This design was run with modified .lib files in place of the original ASAP7 PDK's. Gate delays, capacitances and power were changed (see the excerpt below), so these are not the results of the original ASAP7. The PDK's .lef, .gds and wire RC files are unchanged.

## config.mk

```make
export PLATFORM = asap7
export DESIGN_NAME = count_sched_flat
export DESIGN_NICKNAME = d
export VERILOG_FILES = /design/src/rtl/count_sched_if.sv /design/src/rtl/count_sched.sv /design/src/flat_wrapper.sv
export SDC_FILE = /design/constraint.sdc
export NUM_CORES = 1
export LEC_CHECK = 0
export ABC_AREA = 1
export BUFFER_PORTS_ARGS = -buffer_cell BUFx2_ASAP7_75t_R
export CAP_MARGIN = 20
export CORE_MARGIN = 1
export CORE_UTILIZATION = 37
export CORNER = WC
export DETAILED_ROUTE_END_ITERATION = 10
export GPL_TIMING_DRIVEN = 0
export PLACE_DENSITY_LB_ADDON = 0.2
export RECOVER_POWER = 100
export SYNTH_ARGS = -nofsm -noshare
export SYNTH_HDL_FRONTEND = slang
export SYNTH_SLANG_ARGS = --single-unit
export WC_NLDM_LIB_FILES = /design/modified/asap7sc7p5t_AO_RVT_SS_nldm_211120.lib /design/modified/asap7sc7p5t_INVBUF_RVT_SS_nldm_220122.lib /design/modified/asap7sc7p5t_OA_RVT_SS_nldm_211120.lib /design/modified/asap7sc7p5t_SIMPLE_RVT_SS_nldm_211120.lib /design/modified/asap7sc7p5t_SEQ_RVT_SS_nldm_220123.lib
```

## constraint.sdc

```tcl
# times in ps, capacitances in fF
create_clock -name clk -period 1280 [get_ports clk]
set_input_delay 256 -clock clk [delete_from_list [all_inputs] [get_ports clk]]
set_output_delay 256 -clock clk [all_outputs]
set_load 2 [all_outputs]
```

## src/rtl/count_sched_if.sv

```systemverilog
// Bus bundle for the round-robin counter scheduler.
// The requester side (master) drives req/dir/len and watches the grant,
// counter and status outputs; the scheduler (slave) does the reverse.
interface count_sched_if #(
  parameter int N_CH = 4,
  parameter int CW   = 3,
  parameter int LW   = 4
);
  logic [N_CH-1:0]    req;
  logic [N_CH-1:0]    dir;
  logic [N_CH*LW-1:0] len;
  logic [N_CH-1:0]    gnt;
  logic [CW-1:0]      cnt;
  logic               busy;
  logic [N_CH-1:0]    done;
  logic               wrap;

  modport master (
    output req, dir, len,
    input  gnt, cnt, busy, done, wrap
  );

  modport slave (
    input  req, dir, len,
    output gnt, cnt, busy, done, wrap
  );
endinterface

```

## src/rtl/count_sched.sv

```systemverilog
// Round-robin scheduler that time-slices one CW-bit up/down counter among
// N_CH requesters. A granted channel gets the counter loaded with its start
// value (0 when counting up, all-ones when counting down), the counter steps
// once per cycle for the channel's requested length, then a one-cycle done
// pulse is issued and priority rotates past the channel that just ran.
// Every output comes straight from a register.
module count_sched #(
  parameter int N_CH = 4,
  parameter int CW   = 3,
  parameter int LW   = 4
) (
  input  logic         clk,
  input  logic         rst,
  count_sched_if.slave bus
);

  localparam int PW = (N_CH > 1) ? $clog2(N_CH) : 1;

  localparam logic [CW-1:0]   CNT_MAX = '1;
  localparam logic [CW-1:0]   CNT_ONE = CW'(1);
  localparam logic [LW-1:0]   REM_ONE = LW'(1);
  localparam logic [N_CH-1:0] OH_ONE  = N_CH'(1);

  typedef enum logic [1:0] {
    IDLE = 2'd0,
    RUN  = 2'd1,
    DONE = 2'd2
  } state_t;

  state_t state, state_nxt;

  // Registered outputs and their next values
  logic [N_CH-1:0] gnt_r, gnt_nxt;
  logic [N_CH-1:0] done_r, done_nxt;
  logic [CW-1:0]   cnt_r, cnt_nxt;
  logic            busy_r, busy_nxt;
  logic            wrap_r, wrap_nxt;

  // Internal run context: direction, remaining steps, owner, rotation pointer
  logic            dir_r, dir_nxt;
  logic [LW-1:0]   rem_r, rem_nxt;
  logic [PW-1:0]   cur_r, cur_nxt;
  logic [PW-1:0]   ptr_r, ptr_nxt;

  // Arbitration result and per-step helpers
  logic            pick_found;
  logic [PW-1:0]   pick_idx;
  logic [LW-1:0]   pick_len;
  logic            pick_dir;
  logic [CW-1:0]   cnt_step;
  logic            step_wraps;
  logic            owner_req;

  // Channel index base+off, wrapped modulo N_CH (off is always < N_CH)
  function automatic logic [PW-1:0] ring_add(input logic [PW-1:0] base, input int off);
    int sum;
    sum = int'(base) + off;
    if (sum >= N_CH) sum = sum - N_CH;
    return sum[PW-1:0];
  endfunction

  // Round-robin scan starting at ptr: the first active request wins
  always_comb begin
    pick_found = 1'b0;
    pick_idx   = ptr_r;
    for (int i = 0; i < N_CH; i++) begin
      if (!pick_found && bus.req[ring_add(ptr_r, i)]) begin
        pick_found = 1'b1;
        pick_idx   = ring_add(ptr_r, i);
      end
    end
  end

  assign pick_len = bus.len[int'(pick_idx)*LW +: LW];
  assign pick_dir = bus.dir[pick_idx];

  // The counter step for the latched direction, and whether it crosses the end
  assign cnt_step   = dir_r ? (cnt_r + CNT_ONE) : (cnt_r - CNT_ONE);
  assign step_wraps = dir_r ? (cnt_r == CNT_MAX) : (cnt_r == '0);

  // The owning channel must keep its request up, otherwise the run is aborted
  assign owner_req  = bus.req[cur_r];

  // Next-state and next-output logic; everything defaults to holding,
  // while done and wrap default low so they only ever pulse for one cycle
  always_comb begin
    state_nxt = state;
    gnt_nxt   = gnt_r;
    cnt_nxt   = cnt_r;
    busy_nxt  = busy_r;
    done_nxt  = '0;
    wrap_nxt  = 1'b0;
    dir_nxt   = dir_r;
    rem_nxt   = rem_r;
    cur_nxt   = cur_r;
    ptr_nxt   = ptr_r;

    unique case (state)
      IDLE: begin
        if (pick_found) begin
          state_nxt = RUN;
          gnt_nxt   = OH_ONE << pick_idx;
          busy_nxt  = 1'b1;
          cur_nxt   = pick_idx;
          dir_nxt   = pick_dir;
          rem_nxt   = (pick_len == '0) ? REM_ONE : pick_len;
          cnt_nxt   = pick_dir ? '0 : CNT_MAX;
        end
      end

      RUN: begin
        if (!owner_req) begin
          state_nxt = IDLE;
          gnt_nxt   = '0;
          busy_nxt  = 1'b0;
          ptr_nxt   = ring_add(cur_r, 1);
        end else begin
          cnt_nxt  = cnt_step;
          wrap_nxt = step_wraps;
          rem_nxt  = rem_r - REM_ONE;
          if (rem_r == REM_ONE) begin
            state_nxt = DONE;
            done_nxt  = gnt_r;
          end
        end
      end

      DONE: begin
        state_nxt = IDLE;
        gnt_nxt   = '0;
        busy_nxt  = 1'b0;
        ptr_nxt   = ring_add(cur_r, 1);
      end

      default: begin
        state_nxt = IDLE;
        gnt_nxt   = '0;
        busy_nxt  = 1'b0;
      end
    endcase
  end

  // State and output registers; reset wipes any run in progress silently
  always_ff @(posedge clk) begin
    if (rst) begin
      state  <= IDLE;
      gnt_r  <= '0;
      cnt_r  <= '0;
      busy_r <= 1'b0;
      done_r <= '0;
      wrap_r <= 1'b0;
      dir_r  <= 1'b0;
      rem_r  <= '0;
      cur_r  <= '0;
      ptr_r  <= '0;
    end else begin
      state  <= state_nxt;
      gnt_r  <= gnt_nxt;
      cnt_r  <= cnt_nxt;
      busy_r <= busy_nxt;
      done_r <= done_nxt;
      wrap_r <= wrap_nxt;
      dir_r  <= dir_nxt;
      rem_r  <= rem_nxt;
      cur_r  <= cur_nxt;
      ptr_r  <= ptr_nxt;
    end
  end

  assign bus.gnt  = gnt_r;
  assign bus.cnt  = cnt_r;
  assign bus.busy = busy_r;
  assign bus.done = done_r;
  assign bus.wrap = wrap_r;

endmodule
```

## src/flat_wrapper.sv

```systemverilog
// flat-port wrapper written by rule: the top's interface ports become plain ports
module count_sched_flat 
#(
  parameter int N_CH = 4,
  parameter int CW   = 3,
  parameter int LW   = 4
)
  (clk, rst, bus_req, bus_dir, bus_len, bus_gnt, bus_cnt, bus_busy, bus_done, bus_wrap);
  count_sched_if #(.N_CH(N_CH), .CW(CW), .LW(LW)) bus_i ();
  input  logic clk;
  input  logic rst;
  input wire logic [$bits(bus_i.req)-1:0] bus_req;
  input wire logic [$bits(bus_i.dir)-1:0] bus_dir;
  input wire logic [$bits(bus_i.len)-1:0] bus_len;
  output wire logic [$bits(bus_i.gnt)-1:0] bus_gnt;
  output wire logic [$bits(bus_i.cnt)-1:0] bus_cnt;
  output wire logic [$bits(bus_i.busy)-1:0] bus_busy;
  output wire logic [$bits(bus_i.done)-1:0] bus_done;
  output wire logic [$bits(bus_i.wrap)-1:0] bus_wrap;
  assign bus_i.req = bus_req;
  assign bus_i.dir = bus_dir;
  assign bus_i.len = bus_len;
  assign bus_gnt = bus_i.gnt;
  assign bus_cnt = bus_i.cnt;
  assign bus_busy = bus_i.busy;
  assign bus_done = bus_i.done;
  assign bus_wrap = bus_i.wrap;
  count_sched #(.N_CH(N_CH), .CW(CW), .LW(LW)) u_core (.clk(clk), .rst(rst), .bus(bus_i));
endmodule
```

## asap7_excerpts/config.mk

```make
# Excerpt of asap7/config.mk
# The design's config.mk overrides what is set with ?=.
export DONT_USE_CELLS          = *x1p*_ASAP7* *xp*_ASAP7*
export DONT_USE_CELLS          += SDF* ICG*
export PLACE_DENSITY ?= 0.60
export MIN_ROUTING_LAYER       ?= M2
export MIN_CLK_ROUTING_LAYER   ?= M4
export MAX_ROUTING_LAYER       ?= M7
```

## asap7_excerpts/tech.lef

```lef
# Excerpt of asap7/lef/asap7_tech_1x_201209.lef
LAYER M2
  TYPE ROUTING ;
  DIRECTION HORIZONTAL ;
  WIDTH 0.018 ;
  PITCH 0.045 0.036 ;
END M2
LAYER M3
  TYPE ROUTING ;
  DIRECTION VERTICAL ;
  PITCH 0.036 ;
  WIDTH 0.018 ;
END M3
LAYER M4
  TYPE ROUTING ;
  DIRECTION HORIZONTAL ;
  PITCH 0.048 ;
  WIDTH 0.024 ;
END M4
LAYER M5
  TYPE ROUTING ;
  DIRECTION VERTICAL ;
  PITCH 0.048 ;
  WIDTH 0.024 ;
END M5
LAYER M6
  TYPE ROUTING ;
  DIRECTION HORIZONTAL ;
  PITCH 0.064 ;
  WIDTH 0.032 ;
END M6
LAYER M7
  TYPE ROUTING ;
  DIRECTION VERTICAL ;
  PITCH 0.064 ;
  WIDTH 0.032 ;
  TYPE ROUTING ;
  DIRECTION VERTICAL ;
END M7
# Excerpt of asap7/lef/asap7sc7p5t_28_R_1x_220121a.lef
SITE asap7sc7p5t
  CLASS CORE ;
  SIZE 0.054 BY 0.270 ;
END asap7sc7p5t
```

## asap7_excerpts/setRC.tcl

```tcl
# Excerpt of asap7/setRC.tcl
# kohm/um and fF/um, for estimates until the routed wires are extracted.
set_layer_rc -layer M2 -resistance 4.62311E-02 -capacitance 1.84542E-01
set_layer_rc -layer M3 -resistance 3.63251E-02 -capacitance 1.53955E-01
set_layer_rc -layer M4 -resistance 2.03083E-02 -capacitance 1.89434E-01
set_layer_rc -layer M5 -resistance 1.93005E-02 -capacitance 1.71593E-01
set_layer_rc -layer M6 -resistance 1.18619E-02 -capacitance 1.76146E-01
set_layer_rc -layer M7 -resistance 1.25311E-02 -capacitance 1.47030E-01
set_wire_rc -signal -resistance 3.23151E-02 -capacitance 1.73323E-01
set_wire_rc -clock -resistance 5.13971E-02 -capacitance 1.44549E-01
```

## asap7_excerpts/modified/cells.lib

```liberty
/* Modified .lib (not the original ASAP7 values) */
/* An excerpt, not the whole library; the values are the modified ones that the flow read. Cells:
   for some kinds of gate, the type with the most total area after synthesis of run 1. It also
   covers part of the worst setup path after layout of run 1. Some of that path's arcs have their
   delay table, with only the index points near the path's slews and loads. Where several tables fit
   an arc's edges, the slowest sets its delay; tables that set no delay on this path are left out.
   Further tables are examples, with their first few index points only. All files have the units and
   conditions of the first. Other cells, attributes and tables are omitted. */
/* /design/modified/asap7sc7p5t_AO_RVT_SS_nldm_211120.lib (modified) */
library (asap7sc7p5t_AO_RVT_SS_nldm_211120) {
  delay_model : table_lookup;
  capacitive_load_unit (1,ff);
  leakage_power_unit : "1pW";
  time_unit : "1ps";
  voltage_unit : "1V";
  nom_voltage : 0.63;
  lu_table_template (delay_template_7x7_x1) {
    variable_1 : input_net_transition;
    variable_2 : total_output_net_capacitance;
  }
  cell (AO21x1_ASAP7_75t_R) {
    area : 0.08748;
    leakage_power () {
      value : 1563.66;
    }
    pin (Y) {
      direction : output;
      function : "(A1 * A2) + (B)";
    }
    pin (A1) {
      direction : input;
      capacitance : 0.663713;
    }
    pin (A2) {
      direction : input;
      capacitance : 0.681445;
    }
    pin (B) {
      direction : input;
      capacitance : 0.682592;
    }
  }
  cell (AO21x2_ASAP7_75t_R) {
    area : 0.10206;
    pin (Y) {
      direction : output;
      function : "(A1 * A2) + (B)";
      timing () {
        related_pin : "B";
        timing_sense : positive_unate;
        timing_type : combinational;
        when : "(!A1 * A2)";
        cell_fall (delay_template_7x7_x1) {
          index_1 ("10, 20, 40");
          index_2 ("1.44, 2.88, 5.76");
          values ( \
            "63.58, 72.0981, 86.0522", \
            "67.3469, 75.8779, 89.8461", \
            "75.2656, 83.7624, 97.6336" \
          );
        }
      }
    }
    pin (A1) {
      direction : input;
      capacitance : 0.664289;
    }
    pin (A2) {
      direction : input;
      capacitance : 0.683295;
    }
    pin (B) {
      direction : input;
      capacitance : 0.684072;
    }
  }
}
/* /design/modified/asap7sc7p5t_INVBUF_RVT_SS_nldm_220122.lib (modified) */
library (asap7sc7p5t_INVBUF_RVT_SS_nldm_211120) {
  lu_table_template (delay_template_7x7_x1) {
    variable_1 : input_net_transition;
    variable_2 : total_output_net_capacitance;
  }
  cell (BUFx12f_ASAP7_75t_R) {
    area : 0.26244;
    leakage_power () {
      value : 16294.2;
    }
    pin (Y) {
      direction : output;
      function : "A";
    }
    pin (A) {
      direction : input;
      capacitance : 2.00173;
    }
  }
  cell (BUFx2_ASAP7_75t_R) {
    area : 0.0729;
    pin (Y) {
      direction : output;
      function : "A";
      timing () {
        related_pin : "A";
        timing_sense : positive_unate;
        timing_type : combinational;
        cell_rise (delay_template_7x7_x1) {
          index_1 ("40, 80");
          index_2 ("5.76, 11.52");
          values ( \
            "64.0763, 87.1479", \
            "77.0558, 100.29" \
          );
        }
      }
    }
    pin (A) {
      direction : input;
      capacitance : 0.46598;
    }
  }
  cell (INVx1_ASAP7_75t_R) {
    area : 0.04374;
    leakage_power () {
      value : 968.806;
    }
    pin (Y) {
      direction : output;
      function : "!A";
      timing () {
        related_pin : "A";
        timing_sense : negative_unate;
        timing_type : combinational;
        cell_rise (delay_template_7x7_x1) {
          index_1 ("10, 20, 40");
          index_2 ("0.72, 1.44, 2.88, 5.76, 11.52, 23.04");
          values ( \
            "17.2071, 24.1449, 37.7659, 64.8279, 118.906, 227.072", \
            "22.3587, 29.4423, 43.0939, 70.124, 124.194, 232.431", \
            "29.6465, 39.4345, 54.2515, 81.3598, 135.265, 243.107" \
          );
        }
      }
    }
    pin (A) {
      direction : input;
      capacitance : 0.520889;
    }
  }
}
/* /design/modified/asap7sc7p5t_OA_RVT_SS_nldm_211120.lib (modified) */
library (asap7sc7p5t_OA_RVT_SS_nldm_211120) {
  lu_table_template (delay_template_7x7_x1) {
    variable_1 : input_net_transition;
    variable_2 : total_output_net_capacitance;
  }
  power_lut_template (power_template_7x7_x1) {
    variable_1 : input_transition_time;
    variable_2 : total_output_net_capacitance;
  }
  cell (OAI21x1_ASAP7_75t_R) {
    area : 0.11664;
    leakage_power () {
      value : 2940.18;
    }
    pin (Y) {
      direction : output;
      function : "(!A1 * !A2) + (!B)";
      timing () {
        related_pin : "A2";
        timing_sense : negative_unate;
        timing_type : combinational;
        cell_fall (delay_template_7x7_x1) {
          index_1 ("80, 160");
          index_2 ("0.72, 1.44");
          values ( \
            "22.91, 27.5654", \
            "30.0212, 36.3884" \
          );
        }
      }
      internal_power () {
        related_pin : "B";
        when : "(!A1 * A2)";
        rise_power (power_template_7x7_x1) {
          index_1 ("5, 10");
          index_2 ("0.72, 1.44, 2.88");
          values ( \
            "0.314979, 0.31892, 0.322378", \
            "0.30938, 0.313313, 0.318888" \
          );
        }
      }
    }
    pin (A1) {
      direction : input;
      capacitance : 0.925416;
    }
    pin (A2) {
      direction : input;
      capacitance : 0.78693;
    }
    pin (B) {
      direction : input;
      capacitance : 1.0508;
    }
  }
}
/* /design/modified/asap7sc7p5t_SIMPLE_RVT_SS_nldm_211120.lib (modified) */
library (asap7sc7p5t_SIMPLE_RVT_SS_nldm_211120) {
  lu_table_template (delay_template_7x7_x1) {
    variable_1 : input_net_transition;
    variable_2 : total_output_net_capacitance;
  }
  power_lut_template (power_template_7x7_x1) {
    variable_1 : input_transition_time;
    variable_2 : total_output_net_capacitance;
  }
  cell (AND2x2_ASAP7_75t_R) {
    area : 0.08748;
    leakage_power () {
      value : 2619.81;
    }
    pin (Y) {
      direction : output;
      function : "(A * B)";
      timing () {
        related_pin : "A";
        timing_sense : positive_unate;
        timing_type : combinational;
        cell_rise (delay_template_7x7_x1) {
          index_1 ("5, 10, 20");
          index_2 ("1.44, 2.88, 5.76");
          values ( \
            "39.9476, 47.9575, 62.0654", \
            "41.9606, 49.9666, 64.0844", \
            "45.6588, 53.6398, 67.7532" \
          );
        }
      }
    }
    pin (A) {
      direction : input;
      capacitance : 0.389322;
    }
    pin (B) {
      direction : input;
      capacitance : 0.426638;
    }
  }
  cell (FAx1_ASAP7_75t_R) {
    area : 0.20412;
    leakage_power () {
      value : 4311.11;
    }
    pin (CON) {
      direction : output;
      function : "(!A * !B) + (!A * !CI) + (!B * !CI)";
      timing () {
        related_pin : "A";
        timing_sense : negative_unate;
        timing_type : combinational;
        cell_rise (delay_template_7x7_x1) {
          index_1 ("5, 10, 20");
          index_2 ("0.72, 1.44, 2.88");
          values ( \
            "39.763, 52.4836, 77.7111", \
            "42.0857, 54.8452, 80.1331", \
            "46.1885, 58.9933, 84.2575" \
          );
        }
      }
    }
    pin (SN) {
      direction : output;
      function : "(A * B * !CI) + (A * !B * CI) + (!A * B * CI) + (!A * !B * !CI)";
    }
    pin (A) {
      direction : input;
      capacitance : 2.00089;
    }
    pin (B) {
      direction : input;
      capacitance : 2.18933;
    }
    pin (CI) {
      direction : input;
      capacitance : 1.66136;
    }
  }
  cell (NAND2x1_ASAP7_75t_R) {
    area : 0.08748;
    leakage_power () {
      value : 1540.05;
    }
    pin (Y) {
      direction : output;
      function : "(!A) + (!B)";
      internal_power () {
        related_pin : "B";
        rise_power (power_template_7x7_x1) {
          index_1 ("5, 10, 20");
          index_2 ("0.72, 1.44, 2.88");
          values ( \
            "0.164124, 0.169258, 0.172992", \
            "0.157384, 0.163811, 0.168263", \
            "0.152149, 0.155616, 0.162107" \
          );
        }
      }
    }
    pin (A) {
      direction : input;
      capacitance : 0.989642;
    }
    pin (B) {
      direction : input;
      capacitance : 0.989155;
    }
  }
  cell (NAND2x2_ASAP7_75t_R) {
    area : 0.1458;
    pin (Y) {
      direction : output;
      function : "(!A) + (!B)";
      timing () {
        related_pin : "B";
        timing_sense : negative_unate;
        timing_type : combinational;
        cell_fall (delay_template_7x7_x1) {
          index_1 ("20, 40, 80, 160");
          index_2 ("1.44, 2.88, 5.76");
          values ( \
            "12.6002, 15.9238, 21.7503", \
            "16.1902, 20.8041, 27.9766", \
            "20.7367, 27.1161, 36.9283", \
            "26.0676, 34.8361, 48.5821" \
          );
        }
      }
    }
    pin (A) {
      direction : input;
      capacitance : 1.91661;
    }
    pin (B) {
      direction : input;
      capacitance : 2.04472;
    }
  }
  cell (NAND3x1_ASAP7_75t_R) {
    area : 0.16038;
    pin (Y) {
      direction : output;
      function : "(!A) + (!B) + (!C)";
      timing () {
        related_pin : "A";
        timing_sense : negative_unate;
        timing_type : combinational;
        cell_fall (delay_template_7x7_x1) {
          index_1 ("40, 80, 160");
          index_2 ("2.88, 5.76");
          values ( \
            "27.5887, 39.152", \
            "35.627, 50.1569", \
            "45.5321, 65.0774" \
          );
        }
      }
    }
    pin (A) {
      direction : input;
      capacitance : 1.28967;
    }
    pin (B) {
      direction : input;
      capacitance : 1.25309;
    }
    pin (C) {
      direction : input;
      capacitance : 1.19763;
    }
  }
  cell (NOR2x1_ASAP7_75t_R) {
    area : 0.08748;
    leakage_power () {
      value : 1325.48;
    }
    pin (Y) {
      direction : output;
      function : "(!A * !B)";
      timing () {
        related_pin : "A";
        timing_sense : negative_unate;
        timing_type : combinational;
        cell_rise (delay_template_7x7_x1) {
          index_1 ("5, 10, 20");
          index_2 ("0.72, 1.44, 2.88");
          values ( \
            "20.0804, 26.7765, 40.0226", \
            "22.4306, 29.1764, 42.477", \
            "26.4992, 33.2954, 46.6769" \
          );
        }
      }
    }
    pin (A) {
      direction : input;
      capacitance : 1.11884;
    }
    pin (B) {
      direction : input;
      capacitance : 1.13723;
    }
  }
  cell (OR2x2_ASAP7_75t_R) {
    area : 0.08748;
    pin (Y) {
      direction : output;
      function : "(A) + (B)";
      timing () {
        related_pin : "B";
        timing_sense : positive_unate;
        timing_type : combinational;
        cell_fall (delay_template_7x7_x1) {
          index_1 ("20, 40, 80");
          index_2 ("1.44, 2.88, 5.76");
          values ( \
            "34.5275, 39.186, 46.8501", \
            "40.0822, 44.7039, 52.3275", \
            "48.8889, 53.7175, 61.591" \
          );
        }
      }
    }
    pin (A) {
      direction : input;
      capacitance : 0.406809;
    }
    pin (B) {
      direction : input;
      capacitance : 0.418666;
    }
  }
  cell (OR3x1_ASAP7_75t_R) {
    area : 0.08748;
    leakage_power () {
      value : 901.305;
    }
    pin (Y) {
      direction : output;
      function : "(A) + (B) + (C)";
    }
    pin (A) {
      direction : input;
      capacitance : 0.472294;
    }
    pin (B) {
      direction : input;
      capacitance : 0.439377;
    }
    pin (C) {
      direction : input;
      capacitance : 0.439825;
    }
  }
  cell (XOR2x2_ASAP7_75t_R) {
    area : 0.16038;
    leakage_power () {
      value : 3982.75;
    }
    pin (Y) {
      direction : output;
      function : "(A * !B) + (!A * B)";
      timing () {
        related_pin : "A";
        timing_sense : positive_unate;
        timing_type : combinational;
        when : "!B";
        cell_rise (delay_template_7x7_x1) {
          index_1 ("5, 10");
          index_2 ("1.44, 2.88, 5.76");
          values ( \
            "40.4958, 47.9808, 60.8774", \
            "42.2814, 49.7504, 62.6379" \
          );
        }
      }
    }
    pin (A) {
      direction : input;
      capacitance : 0.720167;
    }
    pin (B) {
      direction : input;
      capacitance : 0.765983;
    }
  }
}
/* /design/modified/asap7sc7p5t_SEQ_RVT_SS_nldm_220123.lib (modified) */
library (asap7sc7p5t_SEQ_RVT_SS_nldm_220123) {
  lu_table_template (delay_template_7x7) {
    variable_1 : input_net_transition;
    variable_2 : total_output_net_capacitance;
  }
  power_lut_template (passive_power_template_7x1) {
    variable_1 : input_transition_time;
  }
  cell (DFFHQNx1_ASAP7_75t_R) {
    area : 0.2916;
    leakage_power () {
      value : 3526.03;
    }
    pin (QN) {
      direction : output;
      function : "IQN";
      timing () {
        related_pin : "CLK";
        timing_sense : non_unate;
        timing_type : rising_edge;
        cell_rise (delay_template_7x7) {
          index_1 ("5, 10");
          index_2 ("0.72, 1.44");
          values ( \
            "68.2046, 75.7694", \
            "69.9935, 77.5531" \
          );
        }
      }
    }
    pin (CLK) {
      direction : input;
      capacitance : 0.406441;
      internal_power () {
        when : "(!D * !QN)";
        fall_power (passive_power_template_7x1) {
          index_1 ("5, 10");
          values ( \
            "0.609258, 0.606419" \
          );
        }
      }
    }
    pin (D) {
      direction : input;
      capacitance : 0.477501;
    }
    ff (IQN,IQNN) {
      clocked_on : "CLK";
      next_state : "!D";
    }
  }
}
```

Results with the modified .lib:
# Use of the excerpt's cells after synthesis of run 1
[synth_cell_usage]
columns = ["lib_cell", "count", "area_um2"]
rows = [
  ["DFFHQNx1", 24, 6.998],
  ["NAND2x1", 61, 5.336],
  ["OAI21x1", 38, 4.432],
  ["INVx1", 70, 3.062],
  ["NAND2x2", 15, 2.187],
  ["NAND3x1", 13, 2.085],
  ["OR3x1", 12, 1.050],
  ["AO21x1", 10, 0.875],
  ["BUFx12f", 3, 0.787],
  ["OR2x2", 4, 0.350],
  ["XOR2x2", 2, 0.321],
  ["BUFx2", 4, 0.292],
  ["NOR2x1", 3, 0.262],
  ["FAx1", 1, 0.204],
  ["AO21x2", 1, 0.102],
  ["AND2x2", 1, 0.087],
  ["other types (14)", 36, 3.849],
  ["all cells", 298, 32.280],
]

# Worst setup path after layout of run 1, arc by arc
# Extracted parasitics: loads include the wires, and delays are computed at the effective capacitance, not at the whole load.
[layout_path_start]
path_kind = "input to register"
input_arrival_ps = 256.0
[layout_arcs]
columns = ["lib_cell", "arc", "edges", "input_wire_delay_ps", "in_slew_ps", "output_load_fF", "arc_delay_ps", "t_out_ps"]
rows = [
  ["BUFx2", "A -> Y", "fall -> fall", 0.0, 0.1, 2.90, 38.0, 294.1],
  ["INVx1", "A -> Y", "fall -> rise", 0.3, 27.6, 2.93, 47.7, 342.0],
  ["NAND2x2", "B -> Y", "rise -> fall", 0.2, 71.2, 1.03, 18.0, 360.3],
  ["NAND2x1", "B -> Y", "fall -> rise", 0.1, 20.2, 4.81, 40.1, 400.4],
  ["NAND2x2", "B -> Y", "rise -> fall", 0.8, 73.7, 1.06, 18.4, 419.6],
  ["NAND2x1", "B -> Y", "fall -> rise", 0.1, 20.8, 4.43, 38.2, 458.0],
  ["NAND3x1", "A -> Y", "rise -> fall", 0.4, 68.4, 3.22, 34.8, 493.2],
  ["OR2x2", "B -> Y", "fall -> fall", 0.2, 44.5, 1.75, 42.0, 535.5],
  ["INVx1", "A -> Y", "fall -> rise", 0.1, 17.4, 0.51, 19.0, 554.6],
  ["OR3x2", "A -> Y", "rise -> rise", 0.0, 19.6, 2.42, 27.2, 581.8],
  ["NAND2x2", "B -> Y", "rise -> fall", 0.3, 21.3, 1.69, 13.4, 595.5],
  ["INVx1", "A -> Y", "fall -> rise", 0.1, 18.0, 6.46, 75.5, 671.1],
  ["NAND2x2", "B -> Y", "rise -> fall", 0.3, 146.3, 3.17, 34.7, 706.1],
  ["NAND2x1", "B -> Y", "fall -> rise", 0.4, 43.2, 4.77, 47.7, 754.2],
  ["BUFx2", "A -> Y", "rise -> rise", 0.4, 76.3, 9.98, 92.3, 846.8],
  ["OAI21x1", "A2 -> Y", "rise -> fall", 1.3, 99.6, 0.72, 24.6, 872.7],
  ["AO21x2", "B -> Y", "fall -> fall", 0.1, 30.0, 1.13, 69.5, 942.2],
  ["INVx2", "A -> Y", "fall -> rise", 0.1, 28.3, 0.53, 18.7, 961.0],
]
[layout_capture]
arrival_time_ps = 961.1
required_time_ps = 1349.4
slack_ps = 388.4

Results with the modified .lib:
==> results of run 1 <==
==> sequential cells by signal, summed over array words and instances, names as in the netlist <==
name	flops
u_core.bus.cnt	3
u_core.dir_r	1
u_core.rem_r	4
u_core.cur_r	2
u_core.bus.busy	1
u_core.state	2
u_core.bus.done	4
u_core.bus.wrap	1
u_core.bus.gnt	4
u_core.ptr_r	2
==> layer usage <==
layer / vias to the layer above / track usage (%) / wire, um
M3: 61 / 11.3 / 259
M5: 0 / 1.87 / 28
M7: - / 0 / 0
M4: 31 / 1.61 / 26
M2: 1110 / 11.0 / 209
M1: 974 / - / -
M6: 0 / 0 / 0
==> area by class of cell <==
type                            count  area share (%)
Buffer                             12            4.06
Clock buffer                        3           0.598
Clock inverter                      1           0.199
Multi-Input combinational cell    177            52.4
Timing Repair Buffer               37            7.37
Sequential cell                    24            19.1
Inverter                           85            10.8
Tap cell                           68            5.42
==> cell families after synthesis <==
family / count (synthesis)
and+or+nand+nor: 112
adders and majority gates: 1
buffers and inverters: 97
xor gates and xnor gates: 3
DFF: 24
AOI/OAI and AO/OA: 61
==> stage by stage <==
step,util [%],hold slack [ps],setup slack (ps)
global placement,43.3,101,426
finish,42.9,89.4,388
global route,42.9,97.7,354
CTS,43.7,91.7,526
floorplan,-,97.4,514
detailed placement,43.3,102,426
==> critical path, stage by stage <==
cell and delay [ps]:
BUFx2 38, INVx1 48, NAND2x2 18, NAND2x1 40, NAND2x2 18, NAND2x1 38, NAND3x1 35, OR2x2 42
INVx1 19, OR3x2 27, NAND2x2 13, INVx1 75, NAND2x2 35, NAND2x1 48, BUFx2 92, OAI21x1 25
AO21x2 69, INVx2 19
==> synthesized netlist by cell type (2+ instances only) <==
cell      number  area, um^2
INVx2         10       0.583
OA211x2        2       0.233
NOR2x1         3       0.262
DFFHQNx1      24        7.00
OA21x2         2       0.204
OR2x2          4       0.350
BUFx6f         4       0.583
AOI21x1        2       0.233
OA22x2         2       0.292
OAI21x1       38        4.43
INVx3          4       0.292
NAND2x1       61        5.34
NAND2x2       15        2.19
BUFx2          4       0.292
XOR2x2         2       0.321
OR3x1         12        1.05
INVx1         70        3.06
NAND3x1       13        2.08
OAI22x1        4       0.583
AO21x1        10       0.875
BUFx12f        3       0.787
==> path summary, 6_finish.rpt <==
kind,start,to,slack (ps),depth (start not counted)
worst min register to register,u_core.bus.gnt[0],u_core.bus.done[0],89,2
worst max-delay path,bus_req[3],u_core.rem_r[3],388,18
worst min-delay path,u_core.bus.gnt[0],u_core.bus.done[0],89,2
worst max register to register,u_core.ptr_r[0],u_core.rem_r[3],464,18
==> flow_metrics.tcl, run 1 <==
set metrics [dict create \
    num_antenna_cells 0 \
    drtIter0Drc 21 \
    rsz0062_at_grt "false" \
    tns_ps 0 \
    synth_warnings 1 \
    hpwl_um 451 \
    start_kind "primary input" \
    cts_setup_buffers 0 \
    period_minus_slack_ps 892 \
    die_width_um 11.3 \
    finalClockSkew_ps 9.61 \
    min_path_type "register to register" \
    gr-usage-all-layers_pct 5.32 \
    fin_area_um2 36.6 \
    final_common_cell "INVx1" \
    cts.sinks 24 \
    critPathCaptureType "register" \
    layout.nets 367 \
    setup_viol 0 \
    core_um2 85.3 \
    synth_area_per_cell_um2 0.108 \
    die_h_um 11.3 \
    rows 34 \
    start_util_pct 37.9 \
    post_cts_resized 0 \
    synth_fp_nets 325 \
    cts_tree "built" \
    synthAdderAreaFrac_pct 0.632 \
    final_cell_mix "73 x INVx1, 64 x NAND2x1, 46 x BUFx2" \
    synth_compound_area_share_pct 21.5 \
    drc 0 \
    synth-xor-area-share_pct 1.49 \
    hold_violations 0 \
    clock_latency_ps 92 \
    placed_cells 403 \
    syn_inst 298 \
    ios 39 \
    tightest_slew_ps 146 \
    routedWlPerCell_um 1.29 \
    post_dp_cell_area_um2 37.0 \
    fill_cells 503 \
    synth_comb_area_leader "simple AND/OR/NAND/NOR gates" \
    wl_um 524 \
    drt_first_pass_iters 3 \
    place_congestion 0.529 \
    dieArea_um2 129 \
    hold_buffers 0 \
    grt_pass1_wl_um 886 \
    ff_latch_area_um2 7.00 \
    ys_async_sr_fraction_pct 0 \
    outcome "completed" \
    port_buffers 37 \
    cts_buffers 3 \
    ys_ff_latch 24 \
    overflow 0 \
    slew_headroom_pct 54.3 \
    fin_cells 407 \
    synth-seq-area-share_pct 21.7 \
    max_clock_freq_mhz 1120 \
    routed-via-count 2176 \
    syn-cell-area_um2 32.3 \
    path_class "primary input to register" \
    finalCritPeriodShare_pct 69.7 \
    critical_path_required_ps 1349 \
    clkTransAtPathRegs_ps 80 \
    ys_types 30 \
    crit_arrival_ps 961 \
    synth_simple_gate_area_share_pct 36.7 \
    cts_buffer_depth 2 \
    crit_path_max_fanout 10 \
    cts_max_level 1 \
    cts-root-buf "BUFx2" \
    max_cap_violations 0 \
    grt_max_degree 15 \
    grt_pass1_vias 2164 \
    ant_nets 0 \
    dominantRegCellSynth "DFFHQNx1" \
    drive_above_1_share_pct 27.4 \
    multi_input_area_um2 19.2 \
    area_growth_syn_to_layout_pct 13.4 \
    maxSlewViolCount 0 \
    vias_per_cell 5.35 \
]
Power of run 1 is not shown: default switching activity piles up to over one toggle a cycle in this logic, so the estimate is an artifact.
==> run 2: changes to the inputs <==
==> constraint.sdc (replaced) <==
# times in ps, capacitances in fF
create_clock -name clk -period 720 [get_ports clk]
set_input_delay 144 -clock clk [delete_from_list [all_inputs] [get_ports clk]]
set_output_delay 144 -clock clk [all_outputs]
set_load 2 [all_outputs]
Results with the modified .lib:
==> run 2 against run 1 <==
Against the previous run:
- first-iteration DRC count decreased by 29%
- worst hold slack worse by 2.2 ps
- sequential cell count did not move
- sequential share of layout area decreased by 0.39 points
- die area unchanged
==> flow_metrics.tcl, run 2 (same netlist as run 1, synthesis figures left out) <==
set metrics [dict create \
    outcome "completed" \
    drive_above_1_share_pct 29.7 \
    min_from "u_core.bus.gnt[0]" \
    hpwl_um 451 \
    routedWlPerCell_um 1.28 \
    maxSlewViolCount 0 \
    drtIter0Drc 15 \
    path_class "register to register" \
    area_growth_syn_to_layout_pct 15.7 \
    tightest_slew_ps 126 \
    vias_per_cell 5.34 \
    cts-root-buf "BUFx2" \
    hold_path_end "u_core.bus.done[0]" \
    ff2ff_path_depth 18 \
    period_minus_slack_ps 685 \
    drt_first_pass_iters 3 \
    min_path_type "register to register" \
    holdWs_ps 87.2 \
    cts_buffer_depth 2 \
    ant_nets 0 \
    start_util_pct 37.9 \
    clkTransAtPathRegs_ps 83 \
    cts_tree "built" \
    hold_violations 0 \
    critical_path_required_ps 792 \
    grt_max_degree 15 \
    final_cell_mix "70 x INVx1, 61 x NAND2x1, 44 x BUFx2" \
    rows 34 \
    max_cap_violations 0 \
    grt_pass1_vias 2164 \
    r2r_setup_slack_ps 35 \
    grt_pass1_wl_um 886 \
    routed-via-count 2179 \
    layout.nets 368 \
    port_buffers 37 \
    gr-usage-all-layers_pct 5.32 \
    multi_input_area_um2 19.5 \
    drc 0 \
    crit_arrival_ps 757 \
    min_path_cells 2 \
    die_width_um 11.3 \
    m4_length_um 28 \
    num_antenna_cells 0 \
    place_congestion 0.529 \
    finalCritPeriodShare_pct 95.1 \
    cts.sinks 24 \
    critPathCaptureType "register" \
    overflow 0 \
    r2r-start "u_core.ptr_r[1]" \
    clock_latency_ps 93 \
    crit_path_max_fanout 10 \
    cts_max_level 1 \
    setup_viol 0 \
    ios 39 \
    finalClockSkew_ps 10.9 \
    wl_m2_um 206 \
    m3_length_um 260 \
    start_kind "register" \
    dieArea_um2 129 \
    fill_cells 501 \
    ff_latch_area_um2 7.00 \
    rsz0062_at_grt "false" \
    final_common_cell "INVx1" \
    wl_um 524 \
    setup_slack_ps 35.2 \
    die_h_um 11.3 \
    slew_headroom_pct 60.6 \
    r2r-end "u_core.bus.cnt[1]" \
    core_um2 85.3 \
    max_clock_freq_mhz 1460 \
    place_ws_ps -22.1 \
    cts_buffers 3 \
]
-- run 2: cell count changes in the layout (fill, tap and decap cells not counted), moves of 2 or more --
cell,before,now
NAND2x2,12,15
NAND2x1,64,61
BUFx2,46,44
INVx1,73,70
-- run 2: layout make-up --
cell class | instances | share of cell area [%]
multi-input combinational | 177 | 52.2
sequential | 24 | 18.7
inverter | 85 | 10.9
timing repair buffer | 38 | 7.46
tap | 68 | 5.31
buffer | 12 | 4.68
clock buffer | 3 | 0.585
clock inverter | 1 | 0.195
-- run 2: per-layer routing --
| layer | vias up | global-route usage [%] | part of all wire [%] |
|---|---|---|---|
| M1 | 975 | - | - |
| M3 | 61 | 11.3 | 50 |
| M6 | 0 | 0 | 0 |
| M7 | - | 0 | 0 |
| M4 | 31 | 1.61 | 5.3 |
| M2 | 1112 | 11.0 | 39 |
| M5 | 0 | 1.87 | 5.3 |
-- run 2: how the worst max path moves through the flow --
stage | start | to | slack [ps] | depth (start not counted)
after floorplan | bus_req[3] | u_core.bus.cnt[1] | 66 | 19
after global placement | bus_req[3] | u_core.bus.cnt[1] | -22 | 20
after detailed placement | bus_req[3] | u_core.bus.cnt[1] | -22 | 20
after CTS | u_core.ptr_r[0] | u_core.bus.cnt[1] | 20 | 19
after global routing | u_core.ptr_r[0] | u_core.bus.cnt[1] | 8 | 20
final | u_core.ptr_r[1] | u_core.bus.cnt[1] | 35 | 18
-- run 2: critical path, stage by stage, from the launching register on --
cell and delay, ps:
DFFHQNx1 95, BUFx6f 45, INVx2 53, NAND3x1 48, NAND2x2 30, NAND3x2 35, OR2x2 35, INVx1 17
OR3x2 51, NAND2x2 24, INVx5 24, NAND2x2 27, NAND2x2 31, BUFx12f 47, OAI21x1 12, INVx1 29
OAI21x1 16, NAND2x1 21, INVx3 16
-- run 2: timing repair --
action	CTS	global route
hold buffers	0	0
endpoints found under the setup margin	0	2
setup buffers	0	1
gates resized for setup	0	1
-- run 2: through the flow --
stage | TNS, ps | std cells | cell area [um^2] | util, %
floorplan | 0 | 298 | 32.3 | -
global placement | -60.6 | 403 | 37.0 | 43.3
detailed placement | -69.9 | 403 | 37.0 | 43.3
CTS | 0 | 407 | 37.3 | 43.7
global route | 0 | 408 | 37.4 | 43.8
finish | 0 | 408 | 37.4 | 43.8
Power of run 2 is left out for the same reason.
==> run 3: changes to the inputs <==
--- a/config.mk
+++ b/config.mk
@@ -9,7 +9,7 @@
 export BUFFER_PORTS_ARGS = -buffer_cell BUFx2_ASAP7_75t_R
 export CAP_MARGIN = 20
 export CORE_MARGIN = 1
-export CORE_UTILIZATION = 37
+export CORE_UTILIZATION = 30
 export CORNER = WC
 export DETAILED_ROUTE_END_ITERATION = 10
 export GPL_TIMING_DRIVEN = 0
Results with the modified .lib:
==> run 3 against run 2 <==
Against the previous run:
- first-iteration DRC count grew 130%
- non-clock buffer count is the same
- cell area grew 0.31%
- utilization shrank 8.4 points
- critical path type unchanged
==> flow_metrics.tcl, run 3 (same netlist as run 1, synthesis figures left out) <==
set metrics [dict create \
    outcome "completed" \
    cts_tree "built" \
    period_minus_slack_ps 681 \
    area_growth_syn_to_layout_pct 16.1 \
    die_h_um 12.4 \
    hold_violations 0 \
    r2r_setup_slack_ps 39 \
    ios 39 \
    drc 0 \
    max_cap_violations 0 \
    fill_cells 588 \
    layout.nets 368 \
    clkTransAtPathRegs_ps 78 \
    rsz0062_at_grt "false" \
    hpwl_um 467 \
    critical_path_required_ps 792 \
    worst_path_dominant_cell_family "buffers and inverters" \
    cts.sinks 24 \
    critPathBufInv 5 \
    setup_slack_ps 38.7 \
    grt_max_degree 15 \
    fin_util_pct 35.4 \
    die_width_um 12.4 \
    num_antenna_cells 0 \
    cpMaxStageDelayCell "DFFHQNx1" \
    cts_max_level 1 \
    dieArea_um2 153 \
    drive_above_1_share_pct 29.7 \
    min_path_type "register to register" \
    ant_nets 0 \
    use_m3_pct 10.1 \
    tns_ps 0 \
    hold_buffers 0 \
    rows 38 \
    globalRoute.busiestLayer "M3" \
    path_depth 16 \
    gr-usage-all-layers_pct 4.63 \
    r2r-end "u_core.rem_r[3]" \
    final_common_cell "INVx1" \
    start_util_pct 30.5 \
    m4_usage_pct 1.47 \
    r2r-start "u_core.ptr_r[1]" \
    vias_per_cell 5.31 \
    place_congestion 0.502 \
    crit_arrival_ps 753 \
    finalCritPeriodShare_pct 94.6 \
    grt_pass1_vias 2212 \
    final_cell_mix "70 x INVx1, 61 x NAND2x1, 44 x BUFx2" \
    path_class "register to register" \
    tightest_slew_ps 127 \
    max_clock_freq_mhz 1470 \
    clock_latency_ps 92 \
    routed-via-count 2211 \
    core_um2 106 \
    gr-usage-m2_pct 9.48 \
    overflow 0 \
    ff2ff_path_depth 16 \
    crit_path_max_fanout 10 \
    critPathCaptureType "register" \
    cp-endpoint "u_core.rem_r[3]" \
    place_ws_ps -23.8 \
    grt_pass1_wl_um 925 \
    finalClockSkew_ps 8.43 \
    setup.worst_path.start "u_core.ptr_r[1]" \
    drt_first_pass_iters 2 \
    setup_viol 0 \
    holdWs_ps 100 \
    maxSlewViolCount 0 \
    wl_um 549 \
    cts-root-buf "BUFx2" \
    slew_headroom_pct 60.3 \
    cts_buffers 3 \
    routedWlPerCell_um 1.32 \
    cts_buffer_depth 2 \
    drtIter0Drc 35 \
    port_buffers 37 \
    start_kind "register" \
    path_cells "BUFx6f -> XOR2x2 -> NAND2x2 -> NAND2x2 -> NAND3x2 -> OR3x1 -> BUFx6f -> NAND2x2 -> BUFx6f -> NAND2x1 -> NAND2x1 -> INVx1 -> OAI21x1 -> OAI21x1 -> AO21x2 -> INVx2" \
    max_stage_delay_ps 94 \
]
==> run 3: area by class of cell <==
type	instances	area (um^2)	share of cell area, %
clock inverters	1	0.0729	0.195
clock buffers	3	0.219	0.584
inverters	85	4.05	10.8
flip-flops and latches	24	7.00	18.7
multi-input cells	177	19.5	52.0
well taps	76	2.22	5.91
plain buffers	12	1.63	4.36
repair buffers	38	2.78	7.43
==> run 3: through the flow <==
step                instances  cell area [um^2]
finish                    416              37.5
global route              416              37.5
CTS                       415              37.5
detailed placement        411              37.2
global placement          411              37.2
floorplan                 298              32.3
==> run 3: repair_timing <==
item / in CTS / in global routing
endpoints found under the hold margin: 0 / 0
gates resized for setup: 0 / 1
setup endpoints to repair: 0 / 2
setup buffers: 0 / 1
==> run 3: worst min path at each step <==
stage	endpoint	cells past startpoint	startpoint	slack (ps)
final	u_core.bus.done[2]	2	u_core.bus.gnt[2]	100
after global routing	u_core.state[1]	3	rst	100
after CTS	u_core.bus.done[1]	2	u_core.bus.gnt[1]	101
after detailed placement	u_core.bus.done[1]	2	u_core.bus.gnt[1]	103
after global placement	u_core.bus.done[0]	2	u_core.bus.gnt[0]	102
after floorplan	u_core.bus.done[0]	2	u_core.bus.gnt[0]	97
==> run 3: metal layers <==
metal | vias to the layer above | wire (um)
M1 | 975 | -
M2 | 1145 | 218
M3 | 62 | 285
M4 | 29 | 24
M5 | 0 | 21
M6 | 0 | 0
M7 | - | 0
==> run 3: worst register-to-register path: cells and delay by family (launching register included) <==
kind	cells	stage delay, ps
AOI/OAI and AO/OA	3	114
xor gates and xnor gates	1	89
buffers and inverters	5	183
DFF	1	94
and+or+nand+nor	7	181
Power of run 3 is left out for the same reason.
